**src/rtl/psg_pkg.sv**
```systemverilog
// rtl/psg_pkg.sv - shared constants for the multi-channel PSG
package psg_pkg;

    localparam logic [2:0] WAVE_OFF   = 3'd0;
    localparam logic [2:0] WAVE_TRI   = 3'd1;
    localparam logic [2:0] WAVE_SAW   = 3'd2;
    localparam logic [2:0] WAVE_PULSE = 3'd3;
    localparam logic [2:0] WAVE_NOISE = 3'd4;

    localparam logic [1:0] REG_FREQ_LO = 2'd0;
    localparam logic [1:0] REG_FREQ_HI = 2'd1;
    localparam logic [1:0] REG_DUTY    = 2'd2;
    localparam logic [1:0] REG_CTRL    = 2'd3;

    localparam logic [14:0] LFSR_SEED = 15'h0001;

endpackage

```
**src/rtl/psg_channel.sv**
```systemverilog
// rtl/psg_channel.sv - one tone channel: registers, divider, phase, noise, envelope, scaling
module psg_channel
    import psg_pkg::*;
#(
    parameter int FREQ_W   = 12,
    parameter int SAMPLE_W = 10
) (
    input  logic                clk,
    input  logic                reset_n,
    input  logic                wr_en,
    input  logic [1:0]          reg_sel,
    input  logic [7:0]          wdata,
    input  logic                frame_tick,
    output logic [SAMPLE_W-1:0] scaled
);

    logic [FREQ_W-1:0]   freq_q, freq_d;
    logic [7:0]          duty_q, duty_d;
    logic [2:0]          wave_q, wave_d;
    logic                env_en_q, env_en_d;
    logic [3:0]          vol_q, vol_d;
    logic [FREQ_W-1:0]   count_q, count_d;
    logic [SAMPLE_W-1:0] phase_q, phase_d;
    logic [14:0]         lfsr_q, lfsr_d;
    logic [3:0]          level_q, level_d;

    logic                tick;
    logic                ctrl_wr;
    logic [SAMPLE_W-1:0] tri_base;
    logic [SAMPLE_W-1:0] sample;
    logic [SAMPLE_W+3:0] product;

    // Register writes; reg1 only carries the freq bits above the low byte
    always_comb begin
        freq_d   = freq_q;
        duty_d   = duty_q;
        wave_d   = wave_q;
        env_en_d = env_en_q;
        vol_d    = vol_q;
        if (wr_en) begin
            case (reg_sel)
                REG_FREQ_LO: freq_d[7:0]        = wdata;
                REG_FREQ_HI: freq_d[FREQ_W-1:8] = wdata[FREQ_W-9:0];
                REG_DUTY:    duty_d             = wdata;
                REG_CTRL: begin
                    wave_d   = wdata[2:0];
                    env_en_d = wdata[3];
                    vol_d    = wdata[7:4];
                end
                default: ;
            endcase
        end
    end

    // Divider, phase, noise LFSR and envelope level; >= compare means a lowered freq ticks at once
    always_comb begin
        ctrl_wr = wr_en && (reg_sel == REG_CTRL);
        tick    = (count_q >= freq_q);
        count_d = tick ? '0 : count_q + FREQ_W'(1);
        phase_d = tick ? phase_q + SAMPLE_W'(1) : phase_q;
        lfsr_d  = tick ? {lfsr_q[1] ^ lfsr_q[0], lfsr_q[14:1]} : lfsr_q;
        if (ctrl_wr) begin
            level_d = wdata[7:4];
        end else if (!env_en_q) begin
            level_d = vol_q;
        end else if (frame_tick && (level_q != 4'd0)) begin
            level_d = level_q - 4'd1;
        end else begin
            level_d = level_q;
        end
    end

    // Waveform generation from phase/LFSR and volume scaling
    always_comb begin
        tri_base = {phase_q[SAMPLE_W-2:0], 1'b0};
        case (wave_q)
            WAVE_TRI:   sample = phase_q[SAMPLE_W-1] ? ~tri_base : tri_base;
            WAVE_SAW:   sample = phase_q;
            WAVE_PULSE: sample = (phase_q[SAMPLE_W-1 -: 8] < duty_q) ? '1 : '0;
            WAVE_NOISE: sample = lfsr_q[14 -: SAMPLE_W];
            default:    sample = '0;
        endcase
        product = (SAMPLE_W+4)'(sample) * (SAMPLE_W+4)'(level_q);
        scaled  = product[SAMPLE_W+3:4];
    end

    // Channel state registers
    always_ff @(posedge clk or negedge reset_n) begin
        if (!reset_n) begin
            freq_q   <= '0;
            duty_q   <= '0;
            wave_q   <= WAVE_OFF;
            env_en_q <= 1'b0;
            vol_q    <= '0;
            count_q  <= '0;
            phase_q  <= '0;
            lfsr_q   <= LFSR_SEED;
            level_q  <= '0;
        end else begin
            freq_q   <= freq_d;
            duty_q   <= duty_d;
            wave_q   <= wave_d;
            env_en_q <= env_en_d;
            vol_q    <= vol_d;
            count_q  <= count_d;
            phase_q  <= phase_d;
            lfsr_q   <= lfsr_d;
            level_q  <= level_d;
        end
    end

endmodule

```
**src/rtl/psg_multi.sv**
```systemverilog
// rtl/psg_multi.sv - NUM_CH-channel PSG with shared register bus, mixer and delta-sigma DAC
module psg_multi
    import psg_pkg::*;
#(
    parameter int          NUM_CH    = 4,
    parameter int          FREQ_W    = 12,
    parameter int          SAMPLE_W  = 10,
    parameter logic [15:0] FRAME_DIV = 16'd50000,
    parameter int          MIX_W     = SAMPLE_W + $clog2(NUM_CH) + 1
) (
    input  logic                        clk,
    input  logic                        reset_n,
    input  logic [$clog2(NUM_CH)+1:0]   address,
    input  logic [7:0]                  data,
    input  logic                        wr,
    output logic [MIX_W-1:0]            mix_sample,
    output logic                        audio
);

    localparam int ADDR_W = $clog2(NUM_CH) + 2;

    logic [NUM_CH-1:0]   wr_ch;
    logic [SAMPLE_W-1:0] scaled [NUM_CH];

    logic [15:0]         frame_cnt_q, frame_cnt_d;
    logic                frame_tick;
    logic [MIX_W-1:0]    mix_q, mix_d;
    logic [MIX_W-1:0]    acc_q, acc_d;
    logic [MIX_W:0]      acc_sum;
    logic                audio_q, audio_d;

    // Channel select from the upper address bits
    always_comb begin
        for (int i = 0; i < NUM_CH; i++) begin
            wr_ch[i] = wr && ((address >> 2) == ADDR_W'(i));
        end
    end

    genvar g;
    generate
        for (g = 0; g < NUM_CH; g++) begin : g_ch
            psg_channel #(
                .FREQ_W   (FREQ_W),
                .SAMPLE_W (SAMPLE_W)
            ) u_ch (
                .clk        (clk),
                .reset_n    (reset_n),
                .wr_en      (wr_ch[g]),
                .reg_sel    (address[1:0]),
                .wdata      (data),
                .frame_tick (frame_tick),
                .scaled     (scaled[g])
            );
        end
    endgenerate

    // Frame counter, mix sum and first-order delta-sigma next state
    always_comb begin
        frame_tick  = (frame_cnt_q == FRAME_DIV - 16'd1);
        frame_cnt_d = frame_tick ? 16'd0 : frame_cnt_q + 16'd1;
        mix_d = '0;
        for (int i = 0; i < NUM_CH; i++) begin
            mix_d = mix_d + MIX_W'(scaled[i]);
        end
        acc_sum = {1'b0, acc_q} + {1'b0, mix_q};
        acc_d   = acc_sum[MIX_W-1:0];
        audio_d = acc_sum[MIX_W];
    end

    // Shared state registers
    always_ff @(posedge clk or negedge reset_n) begin
        if (!reset_n) begin
            frame_cnt_q <= '0;
            mix_q       <= '0;
            acc_q       <= '0;
            audio_q     <= 1'b0;
        end else begin
            frame_cnt_q <= frame_cnt_d;
            mix_q       <= mix_d;
            acc_q       <= acc_d;
            audio_q     <= audio_d;
        end
    end

    assign mix_sample = mix_q;
    assign audio      = audio_q;

endmodule

```
**config.mk**
```make
export PLATFORM = asap7
export DESIGN_NAME = psg_multi
export DESIGN_NICKNAME = d
export VERILOG_FILES = /design/src/rtl/psg_pkg.sv /design/src/rtl/psg_channel.sv /design/src/rtl/psg_multi.sv
export SDC_FILE = /design/constraint.sdc
export NUM_CORES = 1
export LEC_CHECK = 0
export BUFFER_PORTS_ARGS = -buffer_cell BUFx3_ASAP7_75t_R
export CAP_MARGIN = 20
export CORE_MARGIN = 3
export CORE_UTILIZATION = 64
export CORNER = WC
export CTS_BUF_LIST = BUFx8_ASAP7_75t_R BUFx16f_ASAP7_75t_R
export DETAILED_ROUTE_END_ITERATION = 6
export GPL_ROUTABILITY_DRIVEN = 0
export HOLD_SLACK_MARGIN = 3.0
export PLACE_DENSITY = 0.83
export SYNTH_ARGS = -nofsm -noshare
export SYNTH_HDL_FRONTEND = slang
export SYNTH_SLANG_ARGS = --single-unit
```
**constraint.sdc**
```tcl
# times in ps, capacitances in fF
create_clock -name clk -period 1965 [get_ports clk]
set_clock_uncertainty 20 [all_clocks]
set_input_delay 393 -clock clk [delete_from_list [all_inputs] [get_ports clk]]
set_output_delay 393 -clock clk [all_outputs]
set_load 1 [all_outputs]
```
* Word level (Yosys, flattened, before mapping) *
Cells that the tools add are included.

storage, ports and cells
  logic and storage cells = 171
  output and inout port bits = 14
  register bits = 319
  bits of input ports = 15

operators by class
  reduce and logical (&&, ||, !) cells = 34
  equal/unequal tests = 27
  muxes and demuxes = 29
  $add $sub $neg = 17
  multipliers = 4
  $lt $le $gt $ge = 8
  bitwise operators = 8

operators by type and width
  operator               count
  $pmux 10 s4            4
  $mux 10                8
  $mul 10x4->14          4
  $add 12x1->12 const B  4
  $ge 12x12->1           4
  $mux 12                4
  $mux 4                 12
  $add 10x1->10 const B  4
  $not 10->10            4
  $lt 8x8->1             4
  $reduce_and 2->1       16
  $eq 3x2->1 const B     8
  $add 16x1->16 const B  1
  $eq 16x16->1 const B   1
  $mux 16                1
  $reduce_bool 4->1      4
  $sub 4x1->4 const B    4
  $add 13x13->14         1
  $add 12x10->13         1
  $add 11x10->12         1
  $eq 3x1->1 const B     4
  $eq 3x3->1 const B     4
  $logic_and 1x1->1      12
  $ne 3x3->1 const B     4
  other kinds (6)        13

* Depth between registers and ports, before layout *
Gate-level depths: netlist of run 1.

  depth after elaboration = 7
  depth in mapped cells = 36
  depth with buffers taken out = 32

* By module *
From an unflattened synthesis of run 1, not the netlist that was laid out.

unflattened totals
  cells, all modules = 2,573
  area, all modules = 358.347 um^2

by module, submodules not included
  module       area an instance (um^2)  sequential area each (um^2)  cells an instance  times used
  psg_channel  78.907                   26.157                       573                4
  psg_multi    42.719                   15.921                       281                1

* Worst setup path before layout of run 1 *
OpenSTA, ideal clock, no wires.

  path type = reg-to-reg
  start = reg g_ch[2].u_ch.phase_q[7]
  end = reg mix_q[11] (netlist: mix_sample[11])
  setup slack = 301.6 ps
  data required time = 1,932.5 ps
  path buffers = 4
  arrival time = 1,630.9 ps
  period minus slack after synthesis = 1,663.4 ps
  cell stages (with the launch flop) = 36
  setup time = 12.5 ps
  cells stage by stage = DFFASRHQNx1 > BUFx2 > INVx1 > AO22x1 > AO21x1 > AO22x1 > AO221x1 > BUFx3 > BUFx2 > OA211x2 > BUFx2 > NOR2x1 > FAx1 > INVx1 > FAx1 > XNOR2x2 > OR3x1 > AND2x2 > MAJx2 > FAx1 > FAx1 > INVx1 > FAx1 > INVx1 > FAx1 > INVx1 > FAx1 > INVx1 > FAx1 > MAJx2 > MAJx2 > MAJx2 > INVx1 > MAJx2 > MAJx2 > MAJx2

on the way
  word-level cells in the longest chain between the ends = 6
  elaborated cells between the ends (all ways) = 8
  classes of those cells = add/sub: 2; mul: 1; order compare: 1; mux: 3; bitwise: 1

RTL lines
  what                                       RTL line                              text
  start, declared                            psg_channel.sv:23                     logic [SAMPLE_W-1:0] phase_q, phase_d;
  start signal, assigned                     psg_channel.sv:106                    phase_q <= phase_d;
  $lt 8x8->1 or $not 10->10 (tied branches)  psg_channel.sv:79, psg_channel.sv:77
  $mux 10 (on tied branches)                 psg_channel.sv:79, psg_channel.sv:77
  $pmux 10 s4 *                              psg_channel.sv:76                     case (wave_q)
  $mul 10x4->14 *                            psg_channel.sv:83                     product = (SAMPLE_W+4)'(sample) * (SAMPLE_W+4)'(level_q);
  $add 11x10->12 *                           psg_multi.sv:63                       mix_d = mix_d + MIX_W'(scaled[i]);
  $add 12x10->13 *                           psg_multi.sv:63
  via mix_d[11]                              psg_multi.sv:27                       logic [MIX_W-1:0] mix_q, mix_d;
  end signal, assigned                       psg_multi.sv:79                       mix_q <= mix_d;
  end, declared                              psg_multi.sv:27

Mark *: on every way through the listed nets, which the timed path passes. The rest lies on a longest branch.
A chain may end at the register's enable or synchronous reset.

* Worst setup path after layout of run 1 *
Ends and elaborated chain as after synthesis.

==> metrics.txt, run 1 <==
unrepaired setup endpoints after global routing false; R2R Setup Slk 195 ps; DP Worst Slack roughly 210 ps; max-slew violation count 0; max_slew headroom 20.0%; async set-reset flop share out of synthesis 100%; commonest non-fill, non-tap cells in the layout DFFASRHQNx1, TIEHIx1, INVx1, NOR2x1, NAND2x1; reg-to-reg endpoint mix_sample[11]; Final #Nets ~2,700; Min-Delay Path Class reg -> reg; vias approximately 21,000; top_reg_cell synth DFFASRHQNx1; H-tree depth 1; Netlist cell types 44; Routed WL roughly 5700 um; Num CTS Buffers 20; hold path cells 1; Peak VDD IR 0.867 mV; M4 Wirelength 583 um; CTS tree built; Hold Path Sink g_ch[0].u_ch.vol_q[0]; CP Capture Type flop; number of port buffers 27; synthesis-to-finish area growth 6.72%; Ant. Diodes 0; Root Driver BUFx8; Leakage 3570 nW; FILL cells 2,460; Rows 82; CTS Hold Buffers Added 0; Core ar. between 400 and 500 um^2; Reg clk slew, reported paths 26 ps; mean post-synth cell area 0.139 um^2; CTS Buffer Depth 3; DR iter-0 viols 611; most used cell, CP FAx1; Detail Route Antenna Nets 0; Synth Instances roughly 2,300; vias in the first global route about 19,000; CTS resizes 0; WL M3 2970 um; die width roughly 29 um; Reg area between 100 and 150 um^2; remaining routing DRC violations 0; Synth Warn # 1; first-pass GRT wire length between 9000 and 10,000 um; clk sinks 318; Worst setup SP type flop; register area share after synthesis 37.0%; Starting Density 65.3%; setup bufs post-CTS 0; HP Start g_ch[0].u_ch.vol_q[0]; wire per inst 2.03 um; Fin. Hold Viols 0; WL M2 2020 um; Final WS setup 195 ps; reg2reg path depth 31; Worst R2R Start g_ch[2].u_ch.phase_q[7]; number of vias per cell between 7 and 8; Min Clock Period, post-route 1770 ps; pin slew with the least headroom to its limit 256 ps; Crit path required time 2060 ps; ratio of final minimum period to clock period 90.1%; All-Layer GR Usage 8.22%; max_cap viols 0; fmax 0.565 GHz; crit path kind reg -> reg; # setup viols final 0; Top Ports 29; die area 816 um^2; clock latency at the later pin of the worst-skew pair 135 ps; synthesis-stage register bit count 318; Max FO, Critical Path 19; Final TNS setup 0 ps; Data arrival, critical path 1866 ps; area occupied by multi-input gates 183 um^2; final core occ between 60% and 70%; Cell Pwr Density just over 2000 nW/um^2; dpl hpwl 4240 um; CP max stage delay 129 ps; share of post-route cells with drive strength above 1 28.3%; Die Y around 29 um; CP max stage cell DFFASRHQNx1; Mapped Area approximately 330 um^2; run status completed; largest net degree at the start of global routing 73; GRT Residual Overflow 0; 1st-pass router iterations 5
## worst max path at each step
stage	startpoint	end	cells after the start
2_1_floorplan	g_ch[2].u_ch.phase_q[7]	mix_sample[11]	35
3_3_place_gp	g_ch[2].u_ch.phase_q[7]	mix_sample[11]	31
3_5_place_dp	g_ch[2].u_ch.phase_q[7]	mix_sample[11]	31
4_1_cts	g_ch[2].u_ch.phase_q[7]	mix_sample[11]	31
5_1_grt	g_ch[2].u_ch.phase_q[7]	mix_sample[11]	31
6_report	g_ch[2].u_ch.phase_q[7]	mix_sample[11]	31
## metal layers
metal | track usage, % | part of all wire, % | vias up
M2 | 19.8 | 36 | 12000
M5 | 1.05 | 1.8 | 2
M3 | 17.7 | 52 | 1183
M7 | 0 | 0 | -
M6 | 0 | 0.018 | 0
M1 | - | - | 7750
M4 | 1.12 | 10 | 87
## cells by family (layout without fill, tap and decap cells)
group | count (synthesis) | count (layout) | share of synthesized area (%)
xor gates and xnor gates | 207 | 207 | 10.2
and+or+nand+nor | 713 | 713 | 19.4
other | 2 | 319 | 0.0269
buffers and inverters | 423 | 390 | 6.74
DFF | 318 | 318 | 37.0
adders and majority gates | 150 | 150 | 8.06
AOI/OAI and AO/OA | 536 | 536 | 18.6
## registers in the layout (all words and copies together) (netlist names)
name / cells
g_ch.u_ch.duty_q: 32
g_ch.u_ch.vol_q: 16
g_ch.u_ch.freq_q: 48
g_ch.u_ch.lfsr_q: 60
g_ch.u_ch.phase_q: 40
mix_sample: 12
g_ch.u_ch.wave_q: 12
g_ch.u_ch.env_en_q: 4
audio: 1
g_ch.u_ch.level_q: 16
frame_cnt_q: 16
acc_q: 13
g_ch.u_ch.count_q: 48
## stage by stage
stage	hold WS, ps	power [W]	area, um^2	instances
finish	63.3	0.000708	348	2797
global route	67.3	0.000736	348	2797
CTS	63.7	0.000709	348	2797
detailed placement	64.7	0.000600	340	2761
global placement	62.4	0.000592	340	2761
floorplan	59.6	0.000561	340	2666
## synthesized netlist by cell type, types with 83 or more instances
cell type	instances	area, um^2
AND2x2	83	7.26
XNOR2x2	133	21.3
OA21x2	145	14.8
AO21x1	167	14.6
DFFASRHQNx1	318	121
OR3x1	89	7.79
FAx1	90	18.4
INVx1	308	13.5
NAND2x1	171	15.0
AND3x1	85	7.44
NOR2x1	190	16.6
BUFx2	104	7.58
## layout make-up
cell class / count / area share, %
clock buffers: 20 / 1.72
clock inverters: 16 / 0.503
inverters: 312 / 3.94
multi-input cells: 1606 / 52.7
flip-flops and latches: 318 / 34.7
well taps: 164 / 1.38
tie cells: 319 / 4.01
repair buffers: 42 / 1.08
## power breakdown
part	internal [W]	total (W)	switching (W)
sequential	0.000186	0.000240	0.0000539
combinational	0.000186	0.000359	0.000170
clock	0.0000538	0.000109	0.0000548
total	0.000425	0.000708	0.000279
## worst max-delay path, delay by kind of cell (launching register included)
kind,cells,cell delay (ps)
compound gates,5,333
xor+xnor,1,62
fa+ha+maj,15,866
buf+inv,7,214
flops,1,129
simple gates,3,122
Note: power is estimated with default switching activity, not from simulation.
==> run 2, diff against run 1 <==
- ABC_AREA: unset -> 1
- ABC_CLOCK_PERIOD_IN_PS: unset -> 1965
- CAP_MARGIN: 20 -> 25
==> run 2 against run 1 <==
Against the previous run:
- sequential power shrank 4%
- wire length grew 2.2%
- register-to-register slack gained 8 ps
- first-iteration DRC count shrank 18%
- design area grew 4.5%
- critical path type unchanged
- critical endpoint is now mix_sample[9]
- largest power group unchanged
==> metrics.txt, run 2 <==
DP Worst Slack 224 ps; Routed WL 5800 um; crit path kind reg -> reg; wire per inst 1.89 um; Cell Pwr Density 2640 nW/um^2; run status completed; max-slew violation count 0; Final TNS setup 0 ps; remaining routing DRC violations 0; async set-reset flop share out of synthesis 100%; DR iter-0 viols about 500; die width 29.1 um; H-tree depth 1; most used cell, CP INVx1; Int Pwr 0.000545 W; Detail Route Antenna Nets 0; 1st-pass router iterations 4; number of vias per cell approximately 7.0; part of the power in registers a little under a quarter; # setup viols final 0; CP max stage cell DFFASRHQNx1; unrepaired setup endpoints after global routing false; max_slew headroom 19.2%; Min Clock Period, post-route 1763 ps; vias in the first global route 20,100; Worst R2R Start g_ch[2].u_ch.phase_q[9]; first-pass GRT wire length 9670 um; CP max stage delay 193 ps; CTS Buffer Depth 3; share of post-route cells with drive strength above 1 20.0%; Crit path required time 2042 ps; commonest non-fill, non-tap cells in the layout INVx1, DFFASRHQNx1, TIEHIx1, NOR2x1, AO21x1; Sw Pwr 0.000410 W; number of port buffers 27; clk sinks 318; Reg clk slew, reported paths 22 ps; fmax 0.567 GHz; largest net degree at the start of global routing 86; Setup crit end mix_sample[9]; setup bufs post-CTS 0; Mapped Area 341 um^2; share of the synthesized area in the top cell type 35.3%; Final #Nets 2,991; top_reg_cell synth DFFASRHQNx1; synthesis-to-finish area growth 6.45%; mean post-synth cell area between 0.1 and 0.15 um^2; most common cell after layout, fill and taps aside INVx1; Final WS setup 202 ps; count leader, synth INVx1; reg-to-reg endpoint mix_sample[9]; Rows between 80 and 90; Peak VDD IR between 3 and 4 mV; max reg flops 60; Sw Ratio approximately 43%; FILL cells between 2,000 and 3,000; most frequent cells after synthesis INVx1, DFFASRHQNx1, NOR2x1, AO21x1, NAND2x1; Data arrival, critical path 1840 ps; reg2reg path depth 28; Synth Warn # 1; vias about 22,000; pin slew with the least headroom to its limit 259 ps; Ant. Diodes 0; Synth Instances 2,614; Max FO, Critical Path 15; Netlist cell types 43; CTS tree built; Final Total Pwr 0.000958 W; top post-synthesis cells by area DFFASRHQNx1, NOR2x1, XOR2x2; R2R Setup Slk 202 ps; Clock Power Share approximately 12%; CTS Hold Buffers Added 0; register area share after synthesis between 30% and 40%; Top Ports 29; dpl hpwl ~4500 um; Die Y 29.1 um; CTS resizes 0; ratio of final minimum period to clock period 89.7%; largest registers g_ch.u_ch.lfsr_q: 60 flops, g_ch.u_ch.count_q: 48 flops, g_ch.u_ch.freq_q: 48 flops; crit path from g_ch[2].u_ch.phase_q[9]; Num CTS Buffers 20; combinational power share between 60 and 70%; max_cap viols 0; clock latency at the later pin of the worst-skew pair 135 ps; Root Driver BUFx8; final core occ 69.5%; Fin. Hold Viols 0; Biggest register g_ch.u_ch.lfsr_q; synthesis-stage register bit count around 320; GRT Residual Overflow 0; Worst setup SP type flop; post-synth top area cell DFFASRHQNx1; Starting Density 65.3%; Core ar. 523 um^2; All-Layer GR Usage between 8 and 9%; die area about 850 um^2; Min-Delay Path Class reg -> reg; CP Capture Type flop; Leakage ~3600 nW
==> run 2: changes by cell type after synthesis, sizes merged, moves of 55 or more <==
cell   change
OAI21     +79
XNOR2     -96
AOI21     +59
OR2       -55
INV      +131
XOR2      +92
NOR2     +124
AND2     +110
OA21      -86
==> run 2: critical path, delay by kind of cell, from the launching register on <==
kind | cells | cell delay, ps
flops | 1 | 193
compound gates | 8 | 333
buf+inv | 5 | 140
xor+xnor | 3 | 188
fa+ha+maj | 5 | 545
simple gates | 7 | 302
==> run 2: area by class of cell <==
| type | instances | area, um^2 | area share [%] |
|---|---|---|---|
| Multi-Input combinational cell | 1747 | 194 | 53.3 |
| Sequential cell | 318 | 121 | 33.2 |
| Inverter | 443 | 19.4 | 5.35 |
| Tie cell | 319 | 14.0 | 3.84 |
| Clock buffer | 23 | 6.50 | 1.79 |
| Tap cell | 168 | 4.90 | 1.35 |
| Timing Repair Buffer | 37 | 3.46 | 0.951 |
| Clock inverter | 11 | 1.09 | 0.301 |
==> run 2: power groups by stage <==
stage | Clock (W) | Sequential [W] | Combinational [W]
2_1_floorplan | 0 | 0.000224 | 0.000569
3_3_place_gp | 0 | 0.000231 | 0.000605
3_5_place_dp | 0 | 0.000232 | 0.000619
4_1_cts | 0.000112 | 0.000230 | 0.000620
5_1_grt | 0.000116 | 0.000233 | 0.000653
6_report | 0.000111 | 0.000230 | 0.000618
==> run 2: cells by family after synthesis <==
group | after synthesis | share of synthesized area, %
flip-flops | 318 | 35.3
buffers and inverters | 547 | 7.98
XOR/XNOR | 203 | 9.55
other | 2 | 0.0256
AND/OR/NAND/NOR | 858 | 22.5
adder cells (fa/ha/maj) | 108 | 6.07
AO/OA/AOI/OAI | 578 | 18.5
==> run 2: worst min-delay path by stage <==
stage          slack, ps                endpoint  cells past startpoint                    from
2_1_floorplan         58   g_ch[0].u_ch.vol_q[1]                      1   g_ch[0].u_ch.vol_q[1]
3_3_place_gp          60  g_ch[0].u_ch.lfsr_q[1]                      1  g_ch[0].u_ch.lfsr_q[2]
3_5_place_dp          61  g_ch[0].u_ch.lfsr_q[1]                      1  g_ch[0].u_ch.lfsr_q[2]
4_1_cts               55  g_ch[3].u_ch.lfsr_q[3]                      1  g_ch[3].u_ch.lfsr_q[4]
5_1_grt               56  g_ch[3].u_ch.lfsr_q[3]                      1  g_ch[3].u_ch.lfsr_q[4]
6_report              56  g_ch[0].u_ch.lfsr_q[1]                      1  g_ch[0].u_ch.lfsr_q[2]
==> run 2: metrics by stage <==
stage	cells	area [um^2]	hold slack, ps
after floorplan	2931	355	58.3
after global placement	3032	356	59.7
after detailed placement	3032	356	61.2
after CTS	3066	363	54.6
after global routing	3066	363	55.9
final	3066	363	56.2
==> run 2: layer usage <==
| metal | wire, um | share of wire, % | GRT usage, % | up-vias |
|---|---|---|---|---|
| M6 | 0 | 0 | 0 | 0 |
| M3 | 3090 | 53 | 18.0 | 1091 |
| M2 | 2070 | 36 | 19.2 | 12200 |
| M5 | 113 | 1.9 | 1.14 | 0 |
| M4 | 526 | 9.1 | 0.967 | 81 |
| M7 | 0 | 0 | 0 | - |
| M1 | - | - | - | 8221 |
==> run 3, diff against run 2 <==
- CORE_UTILIZATION: 64 -> 60
- PLACE_DENSITY: 0.83 -> 0.79
==> run 3 against run 2 <==
Against the previous run:
- total power fell by 0.24%
- hold slack got worse by 0.31 ps
- wire length fell by 0.41%
- clock-buffer cell count rose by 1
- die area rose by 5.3%
- non-clock buffer count fell by 1
- cell count rose by 0.16%
- register-to-register slack improved by 17 ps
- first-iteration DRC count rose by 0.20%
- global-route usage fell by 0.36 points
- core utilization fell by 4.4 points
- critical path type unchanged
==> metrics.txt, run 3 (same netlist as run 2, synthesis figures left out) <==
H-tree depth 1; synthesis-to-finish area growth 6.58%; DR iter-0 viols 504; Final WS setup 219 ps; Sw Pwr 0.000406 W; Starting Density 61.0%; Reg area about 120 um^2; Reg clk slew, reported paths 22 ps; Peak VDD IR 3.17 mV; vias in the first global route 20,100; GRT Residual Overflow 0; fmax 0.573 GHz; number of port buffers 27; Crit path required time 2038 ps; wire per inst 1.88 um; R2R Setup Slk 219 ps; M4 Wirelength about 450 um; Int Pwr 0.000546 W; share of post-route cells with drive strength above 1 20.0%; dpl hpwl 4480 um; final instance area 364 um^2; Leakage roughly 3700 nW; Top Ports 29; Die Y 29.9 um; CP max stage cell DFFASRHQNx1; commonest non-fill, non-tap cells in the layout INVx1, DFFASRHQNx1, TIEHIx1, NOR2x1, AO21x1; Final Total Pwr 0.000956 W; max-slew violation count 0; Hold Path Sink g_ch[0].u_ch.lfsr_q[1]; All-Layer GR Usage between 7 and 8%; pin slew with the least headroom to its limit 262 ps; family with the most delay on the worst path adder cells; Worst setup SP type flop; largest net degree at the start of global routing 82; vias 21,500; area occupied by multi-input gates 194 um^2; CP Capture Type flop; Min-Delay Path Class reg -> reg; max_slew headroom between 10% and 20%; first-pass GRT wire length 9660 um; reg-to-reg endpoint mix_sample[9]; 1st-pass router iterations 4; reg2reg path depth 28; Ant. Diodes 0; Fin. Hold Viols 0; Max FO, Critical Path 15; most used cell, CP INVx1; remaining routing DRC violations 0; Min Clock Period, post-route approximately 1700 ps; Core ar. 559 um^2; WL M2 2180 um; ratio of final minimum period to clock period 88.9%; CTS resizes 0; CTS tree built; hold path cells 1; Final TNS setup 0 ps; largest registers g_ch.u_ch.lfsr_q: 60 flops, g_ch.u_ch.count_q: 48 flops, g_ch.u_ch.freq_q: 48 flops; Worst R2R Start g_ch[2].u_ch.phase_q[9]; setup bufs post-CTS 0; Detail Route Antenna Nets 0; DP Area 356 um^2; clock latency at the later pin of the worst-skew pair about 130 ps; Biggest register g_ch.u_ch.lfsr_q; DP Worst Slack 238 ps; run status completed; crit path buf inv count 5; unrepaired setup endpoints after global routing false; Cell Pwr Density between 2000 and 3000 nW/um^2; HP Start g_ch[0].u_ch.lfsr_q[2]; crit path kind reg -> reg; CP max stage delay roughly 190 ps; WL M3 3050 um; # setup viols final 0; Data arrival, critical path approximately 1800 ps; max_cap viols 0; Final #Nets about 3,000; FILL cells around 2,900; Routed WL between 5000 and 6000 um; combinational power share between 60 and 70%; CTS Hold Buffers Added 0; Num CTS Buffers 20; die width around 30 um; most common cell after layout, fill and taps aside INVx1; part of the power in registers 24.1%; Root Driver BUFx8; number of vias per cell 6.99; Clock Power Share 11.7%; CTS Buffer Depth 3; Rows 87; Sw Ratio between 40% and 50%; die area 891 um^2; clk sinks between 300 and 400; max reg flops 60
run 3: area by class of cell:
cell class	instances	share of cell area, %
Tap cell	174	1.39
Clock inverter	10	0.349
Tie cell	319	3.83
Multi-Input combinational cell	1747	53.2
Timing Repair Buffer	36	0.929
Inverter	443	5.34
Sequential cell	318	33.1
Clock buffer	24	1.83
run 3: worst max path at each step:
stage / startpoint / end / slack [ps] / cells after the start
after floorplan: g_ch[2].u_ch.phase_q[3] / mix_sample[9] / 436 / 29
after detailed placement: g_ch[2].u_ch.phase_q[9] / mix_sample[9] / 238 / 28
after global placement: g_ch[2].u_ch.phase_q[9] / mix_sample[9] / 272 / 28
after global routing: g_ch[2].u_ch.phase_q[9] / mix_sample[9] / 143 / 28
final: g_ch[2].u_ch.phase_q[9] / mix_sample[9] / 219 / 28
after CTS: g_ch[2].u_ch.phase_q[9] / mix_sample[9] / 227 / 28
run 3: per-stage QoR:
step	std cells	hold WS (ps)	utilization [%]
after floorplan	2931	58.3	-
after CTS	3071	55.4	65.1
after detailed placement	3037	61.2	63.6
final	3071	55.9	65.1
after global placement	3037	60.2	63.6
after global routing	3071	59.3	65.1
run 3: layer usage:
| metal | global-route usage, % | part of all wire, % | up-vias |
|---|---|---|---|
| M1 | - | - | 8217 |
| M2 | 18.8 | 38 | 12200 |
| M3 | 16.9 | 53 | 931 |
| M4 | 0.808 | 7.7 | 60 |
| M5 | 1.16 | 1.8 | 2 |
| M6 | 0 | 0 | 0 |
| M7 | 0 | 0 | - |
run 3: power by group through the flow:
stage                     sequential, W  clock (W)  combinational [W]
after floorplan                0.000224          0           0.000569
after global placement         0.000232          0           0.000603
after detailed placement       0.000233          0           0.000614
after CTS                      0.000230   0.000113           0.000615
after global routing           0.000233   0.000117           0.000648
final                          0.000230   0.000112           0.000613
